$ cat config.mk
export PLATFORM = ihp-sg13g2
export DESIGN_NAME = mem_arbiter
export DESIGN_NICKNAME = d
export VERILOG_FILES = /design/src/rtl/mem_arb_pkg.sv /design/src/rtl/mem_arb_wdog.sv /design/src/rtl/mem_arbiter.sv
export SDC_FILE = /design/constraint.sdc
export NUM_CORES = 1
export LEC_CHECK = 0
export ABC_CLOCK_PERIOD_IN_PS = 5900
export BUFFER_PORTS_ARGS = -buffer_cell sg13g2_buf_2
export CAP_MARGIN = 10
export CORE_UTILIZATION = 30
export CTS_CLUSTER_SIZE = 8
export DETAILED_ROUTE_END_ITERATION = 6
export GPL_TIMING_DRIVEN = 0
export SYNTH_ARGS = -nofsm -noshare
export SYNTH_HDL_FRONTEND = slang
export SYNTH_HIERARCHICAL = 1
export SYNTH_SLANG_ARGS = --single-unit
$ cat constraint.sdc
create_clock -name clk -period 5.9 [get_ports clk]
set_clock_uncertainty 0.15 [all_clocks]
set_input_delay 1.18 -clock clk [delete_from_list [all_inputs] [get_ports clk]]
set_output_delay 1.18 -clock clk [all_outputs]
set_load 0.005 [all_outputs]
$ cat src/rtl/mem_arb_pkg.sv
// Shared types and constants for the IF/MEM memory arbiter.
// The optional fair-arbitration build is selected with MEM_ARB_FAIR_EN.
package mem_arb_pkg;

  typedef enum logic [1:0] {
    IDLE  = 2'd0,
    ISSUE = 2'd1,
    WAIT  = 2'd2
  } arb_state_e;

  localparam logic PORT_IF = 1'b0;
  localparam logic PORT_DM = 1'b1;

  localparam int WDOG_MAX_DEF = 64;

endpackage

$ cat src/rtl/mem_arb_wdog.sv
// Access watchdog: cleared when an access is issued, counts while waiting for ack.
// expired fires on the waiting cycle whose increment would reach MAX.
module mem_arb_wdog
  import mem_arb_pkg::*;
#(
  parameter int MAX = WDOG_MAX_DEF
) (
  input  logic clk,
  input  logic rst,
  input  logic clr,
  input  logic inc,
  output logic expired
);

  localparam int CNT_W = $clog2(MAX + 1);
  localparam logic [CNT_W-1:0] MAX_C  = CNT_W'(MAX);
  localparam logic [CNT_W-1:0] LAST_C = CNT_W'(MAX - 1);
  localparam logic [CNT_W-1:0] ONE_C  = CNT_W'(1);

  logic [CNT_W-1:0] cnt_r;

  // wait-cycle counter, saturating at MAX
  always_ff @(posedge clk or posedge rst) begin
    if (rst) begin
      cnt_r <= {CNT_W{1'b0}};
    end else if (clr) begin
      cnt_r <= {CNT_W{1'b0}};
    end else if (inc && (cnt_r != MAX_C)) begin
      cnt_r <= cnt_r + ONE_C;
    end
  end

  assign expired = inc & (cnt_r == LAST_C);

endmodule

$ cat src/rtl/mem_arbiter.sv
// Arbitrates the fetch (IF) and data (MEM) ports onto one variable-latency memory.
// Define MEM_ARB_FAIR_EN to alternate grants on contention instead of data-first priority.
module mem_arbiter
  import mem_arb_pkg::*;
#(
  parameter int ADDR_W   = 16,
  parameter int DATA_W   = 16,
  parameter int WDOG_MAX = WDOG_MAX_DEF
) (
  input  logic              clk,
  input  logic              rst,
  input  logic              if_req,
  input  logic [ADDR_W-1:0] if_addr,
  output logic [DATA_W-1:0] if_rdata,
  output logic              if_done,
  output logic              if_stall,
  input  logic              dm_rd,
  input  logic              dm_wr,
  input  logic [ADDR_W-1:0] dm_addr,
  input  logic [DATA_W-1:0] dm_wdata,
  output logic [DATA_W-1:0] dm_rdata,
  output logic              dm_done,
  output logic              dm_stall,
  output logic              mem_en,
  output logic              mem_wr,
  output logic [ADDR_W-1:0] mem_addr,
  output logic [DATA_W-1:0] mem_wdata,
  input  logic [DATA_W-1:0] mem_rdata,
  input  logic              mem_ack,
  output logic              err
);

  arb_state_e        state_r, next_state_s;
  logic              port_r;
  logic              mem_en_r, mem_wr_r;
  logic [ADDR_W-1:0] mem_addr_r;
  logic [DATA_W-1:0] mem_wdata_r;
  logic [DATA_W-1:0] if_rdata_r, dm_rdata_r;
  logic              if_done_r, dm_done_r;
  logic              err_r;

  logic dm_req_s, if_cand_s, dm_cand_s;
  logic pick_s, grant_s, grant_err_s;
  logic ack_s, wdog_exp_s, timeout_s, finish_s;

  // A port completing this cycle is masked so its still-held request is not re-taken.
  assign dm_req_s  = dm_rd | dm_wr;
  assign if_cand_s = if_req & ~if_done_r;
  assign dm_cand_s = dm_req_s & ~dm_done_r;

  assign ack_s     = mem_ack & ((state_r == ISSUE) | (state_r == WAIT));
  assign timeout_s = wdog_exp_s & ~ack_s;
  assign finish_s  = ack_s | timeout_s;

`ifdef MEM_ARB_FAIR_EN
  logic last_grant_r;

  // remember which port won the previous grant
  always_ff @(posedge clk or posedge rst) begin
    if (rst) begin
      last_grant_r <= PORT_IF;
    end else if (grant_s) begin
      last_grant_r <= pick_s;
    end
  end

  // on contention the port not granted last wins
  always_comb begin
    pick_s = PORT_IF;
    if (dm_cand_s && if_cand_s) begin
      pick_s = ~last_grant_r;
    end else if (dm_cand_s) begin
      pick_s = PORT_DM;
    end else begin
      pick_s = PORT_IF;
    end
  end
`else
  // data port (older instruction) always beats fetch
  always_comb begin
    pick_s = PORT_IF;
    if (dm_cand_s) begin
      pick_s = PORT_DM;
    end else begin
      pick_s = PORT_IF;
    end
  end
`endif

  // next-state logic and grant strobe
  always_comb begin
    next_state_s = state_r;
    grant_s      = 1'b0;
    case (state_r)
      IDLE: begin
        if (dm_cand_s || if_cand_s) begin
          grant_s      = 1'b1;
          next_state_s = ISSUE;
        end else begin
          next_state_s = IDLE;
        end
      end
      ISSUE: begin
        if (mem_ack) begin
          next_state_s = IDLE;
        end else begin
          next_state_s = WAIT;
        end
      end
      WAIT: begin
        if (finish_s) begin
          next_state_s = IDLE;
        end else begin
          next_state_s = WAIT;
        end
      end
      default: next_state_s = IDLE;
    endcase
  end

  // illegal request shapes are flagged at grant; the access is still carried out
  always_comb begin
    grant_err_s = 1'b0;
    if (!grant_s) begin
      grant_err_s = 1'b0;
    end else if (pick_s == PORT_DM) begin
      grant_err_s = (dm_rd & dm_wr) | dm_addr[0];
    end else begin
      grant_err_s = if_addr[0];
    end
  end

  // FSM state register
  always_ff @(posedge clk or posedge rst) begin
    if (rst) begin
      state_r <= IDLE;
    end else begin
      state_r <= next_state_s;
    end
  end

  // latched access, memory strobe, completion pulses, read data and sticky error
  always_ff @(posedge clk or posedge rst) begin
    if (rst) begin
      port_r      <= PORT_IF;
      mem_en_r    <= 1'b0;
      mem_wr_r    <= 1'b0;
      mem_addr_r  <= {ADDR_W{1'b0}};
      mem_wdata_r <= {DATA_W{1'b0}};
      if_rdata_r  <= {DATA_W{1'b0}};
      dm_rdata_r  <= {DATA_W{1'b0}};
      if_done_r   <= 1'b0;
      dm_done_r   <= 1'b0;
      err_r       <= 1'b0;
    end else begin
      mem_en_r  <= grant_s;
      if_done_r <= finish_s & (port_r == PORT_IF);
      dm_done_r <= finish_s & (port_r == PORT_DM);
      err_r     <= err_r | grant_err_s | timeout_s;
      if (grant_s) begin
        port_r <= pick_s;
        if (pick_s == PORT_DM) begin
          mem_addr_r  <= {dm_addr[ADDR_W-1:1], 1'b0};
          mem_wdata_r <= dm_wdata;
          mem_wr_r    <= dm_wr;
        end else begin
          mem_addr_r  <= {if_addr[ADDR_W-1:1], 1'b0};
          mem_wdata_r <= {DATA_W{1'b0}};
          mem_wr_r    <= 1'b0;
        end
      end
      if (ack_s && !mem_wr_r) begin
        if (port_r == PORT_DM) begin
          dm_rdata_r <= mem_rdata;
        end else begin
          if_rdata_r <= mem_rdata;
        end
      end else if (timeout_s) begin
        if (port_r == PORT_DM) begin
          dm_rdata_r <= {DATA_W{1'b0}};
        end else begin
          if_rdata_r <= {DATA_W{1'b0}};
        end
      end
    end
  end

  mem_arb_wdog #(
    .MAX(WDOG_MAX)
  ) u_wdog (
    .clk    (clk),
    .rst    (rst),
    .clr    (grant_s),
    .inc    (state_r == WAIT),
    .expired(wdog_exp_s)
  );

  assign mem_en    = mem_en_r;
  assign mem_wr    = mem_wr_r;
  assign mem_addr  = mem_addr_r;
  assign mem_wdata = mem_wdata_r;
  assign if_rdata  = if_rdata_r;
  assign dm_rdata  = dm_rdata_r;
  assign if_done   = if_done_r;
  assign dm_done   = dm_done_r;
  assign err       = err_r;
  assign if_stall  = if_req & ~if_done_r;
  assign dm_stall  = dm_req_s & ~dm_done_r;

endmodule

==> reports/results.env, run 1 <==
VDD_DROP_MAX_mV=3.94
YOSYSWARNINGCOUNT=4
CRIT_CHAIN='buf_2, nor2_2, nor2_2, buf_4, buf_1, buf_1, buf_2'
POSTSYNTH.TOPFLOPCELL='sg13g2_dfrbpq_1'
FIN_UTIL_PCT=41.0
SYNTH_SEQ_CELLS=77
GRT_RESIDUAL_OVERFLOW=0
RRSETUPSLACK_NS=3.89
CTS_BUFFERS=17
POSTSYNTHAREAPERCELL_SQ_UM=20.4
DETAILEDPLACEMENTHPWL_UM=11400
PIN_COUNT=141
LAYOUT-AREA-OVERHEAD-VS-SYNTH_PCT=34.3
FINAL-SEQ-AREA_SQ_UM=3770
SYNTH.DISTINCT_CELLS=26
NUM-NETS-FINAL=562
MIN_DELAY_PATH_DEPTH=2
SYN-INSTANCE-COUNT=312
USE_METAL3_PCT=8.61
TIMING.HOLD.WORST_ENDPOINT='if_rdata[0]$_DFFE_PP0P_'
FINALWORSTPATHREQUIREDPERIOD_NS=3.20
WORST_SLEW_PIN_SLEW_NS=0.251
DR.PASS1.ITERS=4
DRIVE_ABOVE_1_SHARE_PCT=35.3
CRITICAL_PATH.SLOWEST_CELL='sg13g2_buf_1'
LAYOUT.CELLS.MOST_COMMON_LIST='142 x sg13g2_buf_2, 77 x sg13g2_dfrbpq_1, 48 x sg13g2_mux2_1'
HOLD_BUFFERS=0
WORSTSETUPPATHTYPE='input pin to output pin'
CTS_NUM_SINKS=77
TOTAL_VIA_COUNT_AFTER_DETAILED_ROUTING=2603
GRT_PASS1_VIAS=2806
PORT_BUFFERS=139
CRIT-REG2REG-CAPTURE='dm_rdata[2]$_DFFE_PP0P_'
LEAKAGE_uW=0.832
CTS_MAX_PATH_BUFFERS=2
HOLD_PATH.STARTPOINT='if_rdata[0]$_DFFE_PP0P_'
GRT_MAX_DEGREE=17
SYNTH_AREA_SQ_UM=6370
FILL_CELLS=1281
WIRE_PER_INST_UM=28.0
COMBINED_AREA_OF_THE_MULTI_INPUT_LOGIC_CELLS_SQ_UM=2090
GRT_PASS1_WL_UM=20500
YOSYSSEQAREASHARE_PCT=59.2
FLOORPLAN.ROWS=38
FAMILY_WITH_THE_MOST_DELAY_ON_THE_WORST_PATH='buffers and inverters'
MOSTFREQUENTLAYOUTCELL='sg13g2_buf_2'
MAX-CAP-VIOLATIONS=0
WIDTH_OF_THE_DIE_UM=181
CPPEAKSTAGEDELAY_NS=0.16
GLOBALROUTEMETAL2UTIL_PCT=15.0
TAPS=0
CTS_HTREE_LEVELS=4
CP_MAX_FO=8
GRT.METAL4_USAGE_PCT=0
CTS-ROOT-BUF='sg13g2_buf_8'
FINALWEIGHTEDCONGESTION=0.528
TOP_USAGE_LAYER='Metal2'
START_UTIL_PCT=30.5
SLEW_HEADROOM_PCT=90.0
ANTENNA-DIODE-COUNT=0
FIRST_ITER_VIOLATIONS=83
POST_DRT_VIA_CELL_RATIO=5.28
RUN_STATUS='finished with violations'
MIN-DELAY-PATH-CLASS='flop to flop'
SETUP-TNS-FINAL_NS=0
TIMING.CRITICAL_PATH.TO_TYPE='output pin'
FINALHOLDVIOLCOUNT=0
POST_SYNTHESIS_NET_COUNT=382
POSTCTSSETUPREPAIRBUFS=0
FINALMAXSLEWVIOLATIONS=0
CP.BUFFERS_INVERTERS=5
STARTPOINT_TYPE_OF_THE_WORST_SETUP_PATH='input pin'
CORE_AREA_SQ_UM=20900
POSTROUTEWIRELENGTH_UM=13800
ARRIVAL_NS=1.87
POST_CTS_RESIZE_COUNT=0
WORSTSKEWPAIRLATENCY_NS=0.29
POST-ROUTE-DRC-COUNT=0
FF2FF_PATH_DEPTH=11
FANOUT_VIOLATIONS=1
ANTENNA_FOUND_INITIAL=0
DESIGN.DIE.AREA_SQ_UM=32700
TRITONCTS='built'
GRTUSAGETOTAL_PCT=5.71
RSZ0062_AT_GRT='no'
WORST_R2R_STARTPOINT='state_r[1]$_DFF_PP0_'
LAYOUT_WORST_PATH_CYCLE_SHARE_PCT=54.2
CLK_PIN_SLEW_WORST_PATHS_NS=0.03
POWERDENSITY_nW_PER_UM2=266
SETUP_VIOLATIONS=0
CRITPATHREQUIREDTIME_NS=4.57
MAXCLOCKFREQUENCY_MHz=313
ROUTE.ANTENNA.REMAINING_NETS=0
DIE_H_UM=181
VIOLATIONS='fanout limit'
worst min-delay path, delay by kind of cell (launching register included):
kind                   cells  cell delay [ns]
buffers and inverters      1             0.03
flip-flops                 1             0.17
AO/OA/AOI/OAI              1             0.05
cell families (layout without fill, tap and decap cells):
| kind of cell | after synthesis | count (layout) | share of synthesized area [%] |
|---|---|---|---|
| mux | 48 | 48 | 13.7 |
| compound gates | 48 | 48 | 7.09 |
| flops | 77 | 77 | 59.2 |
| simple gates | 79 | 79 | 10.7 |
| other cells | 1 | 1 | 0.114 |
| buf+inv | 53 | 234 | 7.81 |
| xor+xnor | 6 | 6 | 1.37 |
cell type report:
| cell class | instances | area share (%) |
|---|---|---|
| Sequential cell | 77 | 44.1 |
| Clock inverter | 3 | 0.191 |
| Tie cell | 1 | 0.0848 |
| Buffer | 14 | 3.33 |
| Clock buffer | 17 | 8.76 |
| Multi-Input combinational cell | 181 | 24.5 |
| Inverter | 39 | 2.48 |
| Timing Repair Buffer | 161 | 16.6 |
worst max path at each step:
stage               start                       end  slack [ns]  depth (start not counted)
CTS                 dm_wr                  dm_stall        2.68                          7
finish              dm_wr                  dm_stall        2.70                          7
global route        dm_wr                  dm_stall        2.60                          7
detailed placement  dm_wr                  dm_stall        2.69                          7
global placement      rst  mem_wdata[7]$_DFFE_PP0P_        2.59                          2
floorplan           dm_wr                  dm_stall        3.08                          4
report_power, final:
part	internal, uW	switching [uW]
sequential	1010	76.3
combinational	365	246
clock	406	166
total	1780	488
per-layer routing:
metal	routed length, um	vias up
Metal2	8110	1147
Metal4	51	0
Metal1	-	1438
Metal5	0	-
Metal3	5640	18
cell usage after synthesis (all sizes together), types with 4 or more instances:
cell / instances / area [sq um]
dfrbpq: 77 / 3770
mux2: 48 / 871
inv: 39 / 212
o21ai: 39 / 354
nand2: 34 / 247
and2: 16 / 145
buf: 14 / 285
nor2: 9 / 72.6
a21oi: 8 / 83.5
nor2b: 6 / 54.4
nand2b: 4 / 36.3
or3: 4 / 50.8
metrics by stage:
| stage | instances | hold WS, ns | instance area (sq um) | setup WS [ns] | total power, uW |
|---|---|---|---|---|---|
| final | 493 | 0.143 | 8550 | 2.70 | 2270 |
| after global routing | 493 | 0.161 | 8550 | 2.60 | 2380 |
| after CTS | 493 | 0.149 | 8550 | 2.68 | 2300 |
| after detailed placement | 473 | 0.139 | 7790 | 2.69 | 1720 |
| after global placement | 451 | 0.137 | 7630 | 2.59 | 1700 |
| after floorplan | 312 | 0.134 | 6370 | 3.08 | 1450 |
sequential cells by signal (all words and copies together), names as in the netlist, 7 cells and up:
register      cells
mem_addr         15
u_wdog/cnt_r      7
if_rdata         16
dm_rdata         16
mem_wdata        16
(Power assumes the default switching activity.)
==> run 2, diff against run 1 <==
--- a/config.mk
+++ b/config.mk
@@ -5,7 +5,8 @@
 export SDC_FILE = /design/constraint.sdc
 export NUM_CORES = 1
 export LEC_CHECK = 0
-export ABC_CLOCK_PERIOD_IN_PS = 5900
+export ABC_AREA = 1
+export ABC_CLOCK_PERIOD_IN_PS = 3100
 export BUFFER_PORTS_ARGS = -buffer_cell sg13g2_buf_2
 export CAP_MARGIN = 10
 export CORE_UTILIZATION = 30
==> constraint.sdc (replaced) <==
create_clock -name clk -period 3.1 [get_ports clk]
set_clock_uncertainty 0.15 [all_clocks]
set_input_delay 0.62 -clock clk [delete_from_list [all_inputs] [get_ports clk]]
set_output_delay 0.62 -clock clk [all_outputs]
set_load 0.005 [all_outputs]
==> run 2 against run 1 <==
The flow still finishes with violations (fanout limit). Via count increased by 21%. Critical path depth unchanged. Die area hardly changed. Cell count is 16% higher. First-iteration DRC count grew 58%. Total power is 90% higher. Largest power group unchanged.
==> reports/results.env, run 2 <==
GRT.METAL4_USAGE_PCT=0  # unchanged
CTS_MAX_PATH_BUFFERS=2  # unchanged
SYN-INSTANCE-COUNT=381  # +22%
ANTENNA_FOUND_INITIAL=0  # unchanged
USE_METAL3_PCT=11.2  # +2.6 points
SYNTH_TOP_CELLS_BY_COUNT='130 x sg13g2_nand2_1, 77 x sg13g2_dfrbpq_1, 50 x sg13g2_o21ai_1'
WIRE_PER_INST_UM=27.8  # -0.65%
CLK_PIN_SLEW_WORST_PATHS_NS=0.03  # about the same
SETUP_VIOLATIONS=0  # unchanged
POST_CTS_RESIZE_COUNT=0  # unchanged
SLEW_HEADROOM_PCT=90.2  # +0.22 points
RUN_STATUS='finished with violations'
POST_SYNTH_AND_OR_NAND_NOR_AREA_FRACTION_PCT=26.2  # +15 points
PIN_COUNT=141  # unchanged
CTS-ROOT-BUF='sg13g2_buf_8'
CRIT-REG2REG-CAPTURE='dm_rdata[2]$_DFFE_PP0P_'
CTS_BUFFERS=17  # unchanged
SYNTHTOPCELLSBYAREA='sg13g2_dfrbpq_1 59%, sg13g2_nand2_1 15%, sg13g2_o21ai_1 7.1%, sg13g2_nand3_1 5.7%, sg13g2_nand2b_1 2.3%'
PLACEDCELLCOUNT=553  # +17%
CORE_AREA_SQ_UM=20800  # -0.33%
FIRST_ITER_VIOLATIONS=131  # +58%
WORSTSETUPPATHTYPE='input pin to output pin'
STDCELL_COUNT=573  # +16%
PORT_BUFFERS=139  # unchanged
MOST_COMMON_CELL_IN_THE_SYNTHESIZED_NETLIST='sg13g2_nand2_1'
FINALMAXSLEWVIOLATIONS=0  # unchanged
VIOLATIONS='fanout limit'
TOTAL_VIA_COUNT_AFTER_DETAILED_ROUTING=3162  # +21%
CPPEAKSTAGEDELAY_NS=0.15  # about the same
TAPS=0  # unchanged
GRT_PASS1_VIAS=3425  # +22%
STARTPOINT_TYPE_OF_THE_WORST_SETUP_PATH='input pin'
GRT_RESIDUAL_OVERFLOW=0  # unchanged
FF2FF_PATH_DEPTH=11  # unchanged
DESIGN.DIE.AREA_SQ_UM=32600  # about the same
SYNTH-XOR-AREA-SHARE_PCT=0.228  # -1.1 points
SETUP-TNS-FINAL_NS=0  # unchanged
POSTSYNTH.TOPFLOPCELL='sg13g2_dfrbpq_1'
SETUP_WS_NS=1.04  # -1.67 ns
MAXCLOCKFREQUENCY_MHz=484
START_UTIL_PCT=30.6  # +0.092 points
HOLD_PATH.STARTPOINT='if_rdata[14]$_DFFE_PP0P_'
FINALWORSTPATHREQUIREDPERIOD_NS=2.06
RSZ0062_AT_GRT='no'
SYNTH.DISTINCT_CELLS=23  # -12%
FLOORPLAN.ROWS=38  # unchanged
YOSYSTOPAREACELL='sg13g2_dfrbpq_1'
TIMING.HOLD.WORST_ENDPOINT='if_rdata[14]$_DFFE_PP0P_'
FINALHOLDVIOLCOUNT=0  # unchanged
TIMING.CRITICAL_PATH.TO_TYPE='output pin'
DRIVE_ABOVE_1_SHARE_PCT=31.6  # -3.7 points
PATH_COMMON_CELL='sg13g2_buf_2'
CRIT_CHAIN='buf_2, o21ai_1, buf_2, inv_2, buf_1, buf_1, buf_2'
POSTROUTEWIRELENGTH_UM=15900  # +15%
SYNTH_TOP_CELL_AREA_SHARE_PCT=59.2  # about the same
SYNTHMUXAREASHARE_PCT=0  # -14 points
TOTAL_POWER_uW=4330  # +90%
GRT_PASS1_WL_UM=24300  # +19%
HOLD_BUFFERS=0  # unchanged
CP_MAX_FO=8  # unchanged
YOSYSSEQAREASHARE_PCT=59.2  # about the same
FINAL-SEQ-AREA_SQ_UM=3770  # unchanged
MAX-CAP-VIOLATIONS=0  # unchanged
TRITONCTS='built'
YOSYSWARNINGCOUNT=4  # unchanged
LAYOUT.CELLS.MOST_COMMON_LIST='143 x sg13g2_buf_2, 130 x sg13g2_nand2_1, 77 x sg13g2_dfrbpq_1'
POST_SYNTHESIS_NET_COUNT=451  # +18%
WIDTH_OF_THE_DIE_UM=181  # about the same
POSTCTSSETUPREPAIRBUFS=0  # unchanged
MIN-DELAY-PATH-CLASS='flop to flop'
DETAILEDPLACEMENTHPWL_UM=13100  # +15%
SYNTH_AREA_SQ_UM=6370  # about the same
CRITPATHREQUIREDTIME_NS=2.33  # -2.24 ns
DPL_WORST_SLACK_NS=1.03  # -1.66 ns
LAYOUT_WORST_PATH_CYCLE_SHARE_PCT=66.6
WORST_R2R_STARTPOINT='u_wdog/cnt_r[0]$_DFFE_PP0P_'
FANOUT_VIOLATIONS=1  # unchanged
SYNTH_COMB_AREA_LEADER='simple AND/OR/NAND/NOR gates'
ANTENNA-DIODE-COUNT=0  # unchanged
POSTSYNTHAREAPERCELL_SQ_UM=16.7  # -18%
LEAKAGE_uW=0.820  # -1.4%
CTS_NUM_SINKS=77  # unchanged
GLOBALROUTEMETAL2UTIL_PCT=16.0  # +1.0 points
CTS_HTREE_LEVELS=4  # unchanged
RRSETUPSLACK_NS=1.49  # -2.40 ns
ROUTE.ANTENNA.REMAINING_NETS=0  # unchanged
MIN_DELAY_PATH_DEPTH=2  # unchanged
WORSTSKEWPAIRLATENCY_NS=0.29  # about the same
SYNTH_SEQ_CELLS=77  # unchanged
NUM-NETS-FINAL=642  # +14%
POWERDENSITY_nW_PER_UM2=501  # +89%
CRITICAL_PATH.SLOWEST_CELL='sg13g2_buf_2'
DIE_H_UM=181  # about the same
FILL_CELLS=1299  # +1.4%
COMBINED_AREA_OF_THE_MULTI_INPUT_LOGIC_CELLS_SQ_UM=2200  # +5.3%
POST-ROUTE-DRC-COUNT=0  # unchanged
GRT_MAX_DEGREE=17  # unchanged
FINALWEIGHTEDCONGESTION=0.594  # +12%
LAYOUT-AREA-OVERHEAD-VS-SYNTH_PCT=35.6
WORST_SLEW_PIN_SLEW_NS=0.245  # -0.00563 ns
VDD_DROP_MAX_mV=6.02  # +53%
POST_DRT_VIA_CELL_RATIO=5.52  # +4.5%
GRTUSAGETOTAL_PCT=6.69  # +0.97 points
TOP_USAGE_LAYER='Metal2'
MOSTFREQUENTLAYOUTCELL='sg13g2_buf_2'
ARRIVAL_NS=1.29  # -0.58 ns
SYNTH_COMPOUND_AREA_SHARE_PCT=8.21  # +1.1 points
DR.PASS1.ITERS=4  # unchanged
==> run 2: cell types whose count changed after synthesis, sizes merged, moves of 13 or more <==
cell,before,now
nand2,34,133
nand3,2,40
inv,39,13
nand2b,4,17
and2,16,2
mux2,48,0
==> run 2: logic make-up after synthesis <==
group	after synthesis
AND/OR/NAND/NOR	209
flip-flops	77
AO/OA/AOI/OAI	57
buffers and inverters	36
XOR/XNOR	1
other	1
==> run 2: layer usage <==
metal	wire length [um]	share of wire [%]	vias up
Metal1	-	-	1682
Metal2	8400	53	1448
Metal3	7460	47	32
Metal4	85	0.53	0
Metal5	0	0	-
==> run 2: worst max path at each step <==
stage,cells past startpoint,startpoint,end,slack [ns]
after floorplan,1,rst,dm_done$_DFF_PP0_,0.90
after global placement,2,rst,dm_rdata[4]$_DFFE_PP0P_,0.34
after detailed placement,10,dm_wr,mem_wdata[0]$_DFFE_PP0P_,1.03
after CTS,7,dm_wr,dm_stall,1.04
after global routing,7,dm_wr,dm_stall,0.98
final,7,dm_wr,dm_stall,1.04
==> run 2: per-stage QoR <==
stage	area, sq um	hold slack (ns)	utilization, %
final	8630	0.134	41.5
after global routing	8630	0.150	41.5
after global placement	7630	0.125	36.6
after floorplan	6370	0.122	-
after CTS	8630	0.138	41.5
after detailed placement	7870	0.128	37.8
==> run 2: area by class of cell <==
type	count	share of cell area, %
clock inverter	3	0.189
buffer	23	3.57
clock buffer	17	8.68
sequential	77	43.7
timing repair buffer	172	17.4
multi-input combinational	267	25.5
tie	1	0.0841
inverter	13	0.883
==> run 2: critical path, delay by kind of cell <==
kind | cells | cell delay (ns)
buf+inv | 6 | 0.59
compound gates | 1 | 0.09
==> run 2: power by group <==
| group | switching, uW | internal (uW) |
|---|---|---|
| Combinational | 661 | 535 |
| Clock | 320 | 773 |
| Sequential | 135 | 1900 |
==> run 3, diff against run 2 <==
--- a/config.mk
+++ b/config.mk
@@ -6,7 +6,7 @@
 export NUM_CORES = 1
 export LEC_CHECK = 0
 export ABC_AREA = 1
-export ABC_CLOCK_PERIOD_IN_PS = 3100
+export ABC_CLOCK_PERIOD_IN_PS = 1900
 export BUFFER_PORTS_ARGS = -buffer_cell sg13g2_buf_2
 export CAP_MARGIN = 10
 export CORE_UTILIZATION = 30
==> constraint.sdc (replaced) <==
create_clock -name clk -period 1.9 [get_ports clk]
set_clock_uncertainty 0.15 [all_clocks]
set_input_delay 0.38 -clock clk [delete_from_list [all_inputs] [get_ports clk]]
set_output_delay 0.38 -clock clk [all_outputs]
set_load 0.005 [all_outputs]
==> run 3 against run 2 <==
The run still ends with fanout limit unresolved. Non-clock buffer count unchanged. Die area unchanged. Highest routed layer unchanged. Hold slack got worse by 0.020 ns. Cell count unchanged. Largest power group unchanged. Setup slack got worse by 0.80 ns. Largest cell class unchanged. Design area about the same.
==> reports/results.env, run 3 (synthesized netlist as in run 2, its figures left out) <==
CRIT_PATH_END='dm_stall'
WORST-PATH-STAGES=7  # unchanged
LAYOUT-AREA-OVERHEAD-VS-SYNTH_PCT=35.6  # about the same
LAYOUT_WORST_PATH_CYCLE_SHARE_PCT=87.5
STDCELL_COUNT=573  # unchanged
CPPEAKSTAGEDELAY_NS=0.19  # +0.04 ns
RSZ0062_AT_GRT='no'
DETAILEDPLACEMENTHPWL_UM=13100  # -0.11%
ANTENNA-DIODE-COUNT=0  # unchanged
STARTPOINT_TYPE_OF_THE_WORST_SETUP_PATH='flop'
FLOORPLAN.ROWS=38  # unchanged
WORSTSETUPPATHTYPE='flop to output pin'
CLKPWRFRAC_PCT=25.5  # +0.2 points
FINALWORSTPATHREQUIREDPERIOD_NS=1.66
PORT_BUFFERS=139  # unchanged
POWERDENSITY_nW_PER_UM2=820  # +64%
CLK_PIN_SLEW_WORST_PATHS_NS=0.03  # about the same
POST-ROUTE-DRC-COUNT=0  # unchanged
WIDTH_OF_THE_DIE_UM=181  # unchanged
WORST_R2R_STARTPOINT='u_wdog/cnt_r[0]$_DFFE_PP0P_'
TOTAL_VIA_COUNT_AFTER_DETAILED_ROUTING=3173  # +0.35%
POST-ROUTE-CELL-AREA_SQ_UM=8630  # about the same
CTS_NUM_SINKS=77  # unchanged
WORST_SETUP_PATH_STARTPOINT='dm_done$_DFF_PP0_'
FAMILY_WITH_THE_MOST_DELAY_ON_THE_WORST_PATH='buffers and inverters'
POWER.NET_SWITCHING_uW=1840  # +65%
CELL_AREA_AFTER_PLACEMENT_SQ_UM=7870  # about the same
FINALHOLDVIOLCOUNT=0  # unchanged
CTS_BUFFERS=17  # unchanged
SETUP-TNS-FINAL_NS=0  # unchanged
COMBPWRFRAC_PCT=27.6  # about the same
DESIGN.DIE.AREA_SQ_UM=32600  # unchanged
NUM-NETS-FINAL=642  # unchanged
CP.BUFFERS_INVERTERS=6  # unchanged
TRITONCTS='built'
CORE_AREA_SQ_UM=20800  # unchanged
FIRST_ITER_VIOLATIONS=90  # -31%
GRT_MAX_DEGREE=17  # unchanged
MIN-DELAY-PATH-CLASS='input pin to flop'
PLACEDCELLCOUNT=553  # unchanged
POST_CTS_RESIZE_COUNT=0  # unchanged
GRT_PASS1_VIAS=3390  # -1.0%
FINALMAXSLEWVIOLATIONS=0  # unchanged
GRTUSAGETOTAL_PCT=6.70  # +0.018 points
POSTCTSSETUPREPAIRBUFS=0  # unchanged
VDD_DROP_MAX_mV=8.02  # +33%
ROUTE.ANTENNA.REMAINING_NETS=0  # unchanged
LAYOUT.CELLS.MOST_COMMON_LIST='143 x sg13g2_buf_2, 130 x sg13g2_nand2_1, 77 x sg13g2_dfrbpq_1'
POST_DRT_VIA_CELL_RATIO=5.54  # +0.35%
PIN_COUNT=141  # unchanged
DRIVE_ABOVE_1_SHARE_PCT=31.8  # +0.17 points
DIE_H_UM=181  # unchanged
HOLD_BUFFERS=0  # unchanged
MAX-CAP-VIOLATIONS=0  # unchanged
CRIT-REG2REG-CAPTURE='dm_rdata[1]$_DFFE_PP0P_'
DR.PASS1.ITERS=4  # unchanged
GRT_PASS1_WL_UM=24400  # +0.15%
CTS-ROOT-BUF='sg13g2_buf_8'
CTS_MAX_PATH_BUFFERS=2  # unchanged
RRSETUPSLACK_NS=0.28  # -1.21 ns
FINALWEIGHTEDCONGESTION=0.575  # -3.2%
LEAKAGE_uW=0.817  # -0.33%
GRT_RESIDUAL_OVERFLOW=0  # unchanged
CRIT_CHAIN='inv_1, o21ai_1, buf_2, inv_2, buf_1, buf_1, buf_2'
SETUP_VIOLATIONS=0  # unchanged
CRITPATHREQUIREDTIME_NS=1.37  # -0.96 ns
SEQ_POWER_SHARE_PCT=46.9  # -0.2 points
INTERNAL-POWER_uW=5240  # +63%
CP_MAX_FO=8  # unchanged
SLEW_HEADROOM_PCT=90.4  # +0.18 points
WIRE_PER_INST_UM=28.2  # +1.5%
TIMING.CRITICAL_PATH.TO_TYPE='output pin'
POSTROUTEWIRELENGTH_UM=16200  # +1.5%
HOLD_PATH.STARTPOINT='dm_wdata[15]'
RUN_STATUS='finished with violations'
DPL_WORST_SLACK_NS=0.0404  # -0.988 ns
ARRIVAL_NS=1.13  # -0.16 ns
VIOLATIONS='fanout limit'
WORSTSKEWPAIRLATENCY_NS=0.29  # about the same
START_UTIL_PCT=30.6  # unchanged
CRITICAL_PATH.SLOWEST_CELL='sg13g2_dfrbpq_1'
SETUP_WS_NS=0.237  # -0.799 ns
MAXCLOCKFREQUENCY_MHz=601
WORST_SLEW_PIN_SLEW_NS=0.241  # -0.00444 ns
FANOUT_VIOLATIONS=1  # unchanged
ANTENNA_FOUND_INITIAL=0  # unchanged
FF2FF_PATH_DEPTH=11  # unchanged
P_SW_SHARE_PCT=26.0  # +0.20 points
FIN_UTIL_PCT=41.5  # about the same
MOSTFREQUENTLAYOUTCELL='sg13g2_buf_2'
TAPS=0  # unchanged
CTS_HTREE_LEVELS=4  # unchanged
## run 3: cell count changes in the layout (fill, tap and decap cells not counted)
cell and change:
sg13g2_inv_1 -1, sg13g2_inv_2 +1
## run 3: stage by stage
stage / hold WS [ns] / total power [uW]
finish: 0.114 / 7080
global route: 0.0912 / 7460
CTS: 0.0936 / 7160
detailed placement: 0.127 / 5330
global placement: 0.124 / 5160
floorplan: 0.122 / 4320
## run 3: power by group through the flow
stage | Clock [uW] | Sequential (uW) | Combinational, uW
after global routing | 1900 | 3380 | 2190
after floorplan | 0 | 3310 | 1000
after global placement | 0 | 3330 | 1830
final | 1810 | 3320 | 1960
after CTS | 1840 | 3330 | 2000
after detailed placement | 0 | 3340 | 1990
## run 3: layout make-up
class	count	area [sq um]
Sequential cell	77	3770
Multi-Input combinational cell	267	2200
Clock inverter	3	16.3
Buffer	23	308
Inverter	13	78.0
Fill cell	1308	12200
Clock buffer	17	749
Tie cell	1	7.26
Timing Repair Buffer	172	1500
## run 3: routing by layer
layer   global-route usage [%]  wire [um]  up-vias  part of all wire [%]
Metal1                       -          -     1684                     -
Metal2                    16.4       8510     1451                    53
Metal3                    11.0       7490       38                    46
Metal4                       0        176        0                   1.1
Metal5                       0          0        -                     0
## run 3: worst register-to-register path, delay by kind of cell (launching register included)
kind	cells	stage delay, ns
buffers and inverters	4	0.41
AND/OR/NAND/NOR	7	0.71
flip-flops	1	0.22
## run 3: how the worst min path moves through the flow
stage	end	slack, ns	cells after the start
2_1_floorplan	dm_rdata[0]$_DFFE_PP0P_	0.12	2
3_3_place_gp	if_rdata[0]$_DFFE_PP0P_	0.12	2
3_5_place_dp	if_rdata[14]$_DFFE_PP0P_	0.13	2
4_1_cts	if_rdata[2]$_DFFE_PP0P_	0.09	3
5_1_grt	mem_wdata[15]$_DFFE_PP0P_	0.09	3
6_report	mem_wdata[15]$_DFFE_PP0P_	0.11	3
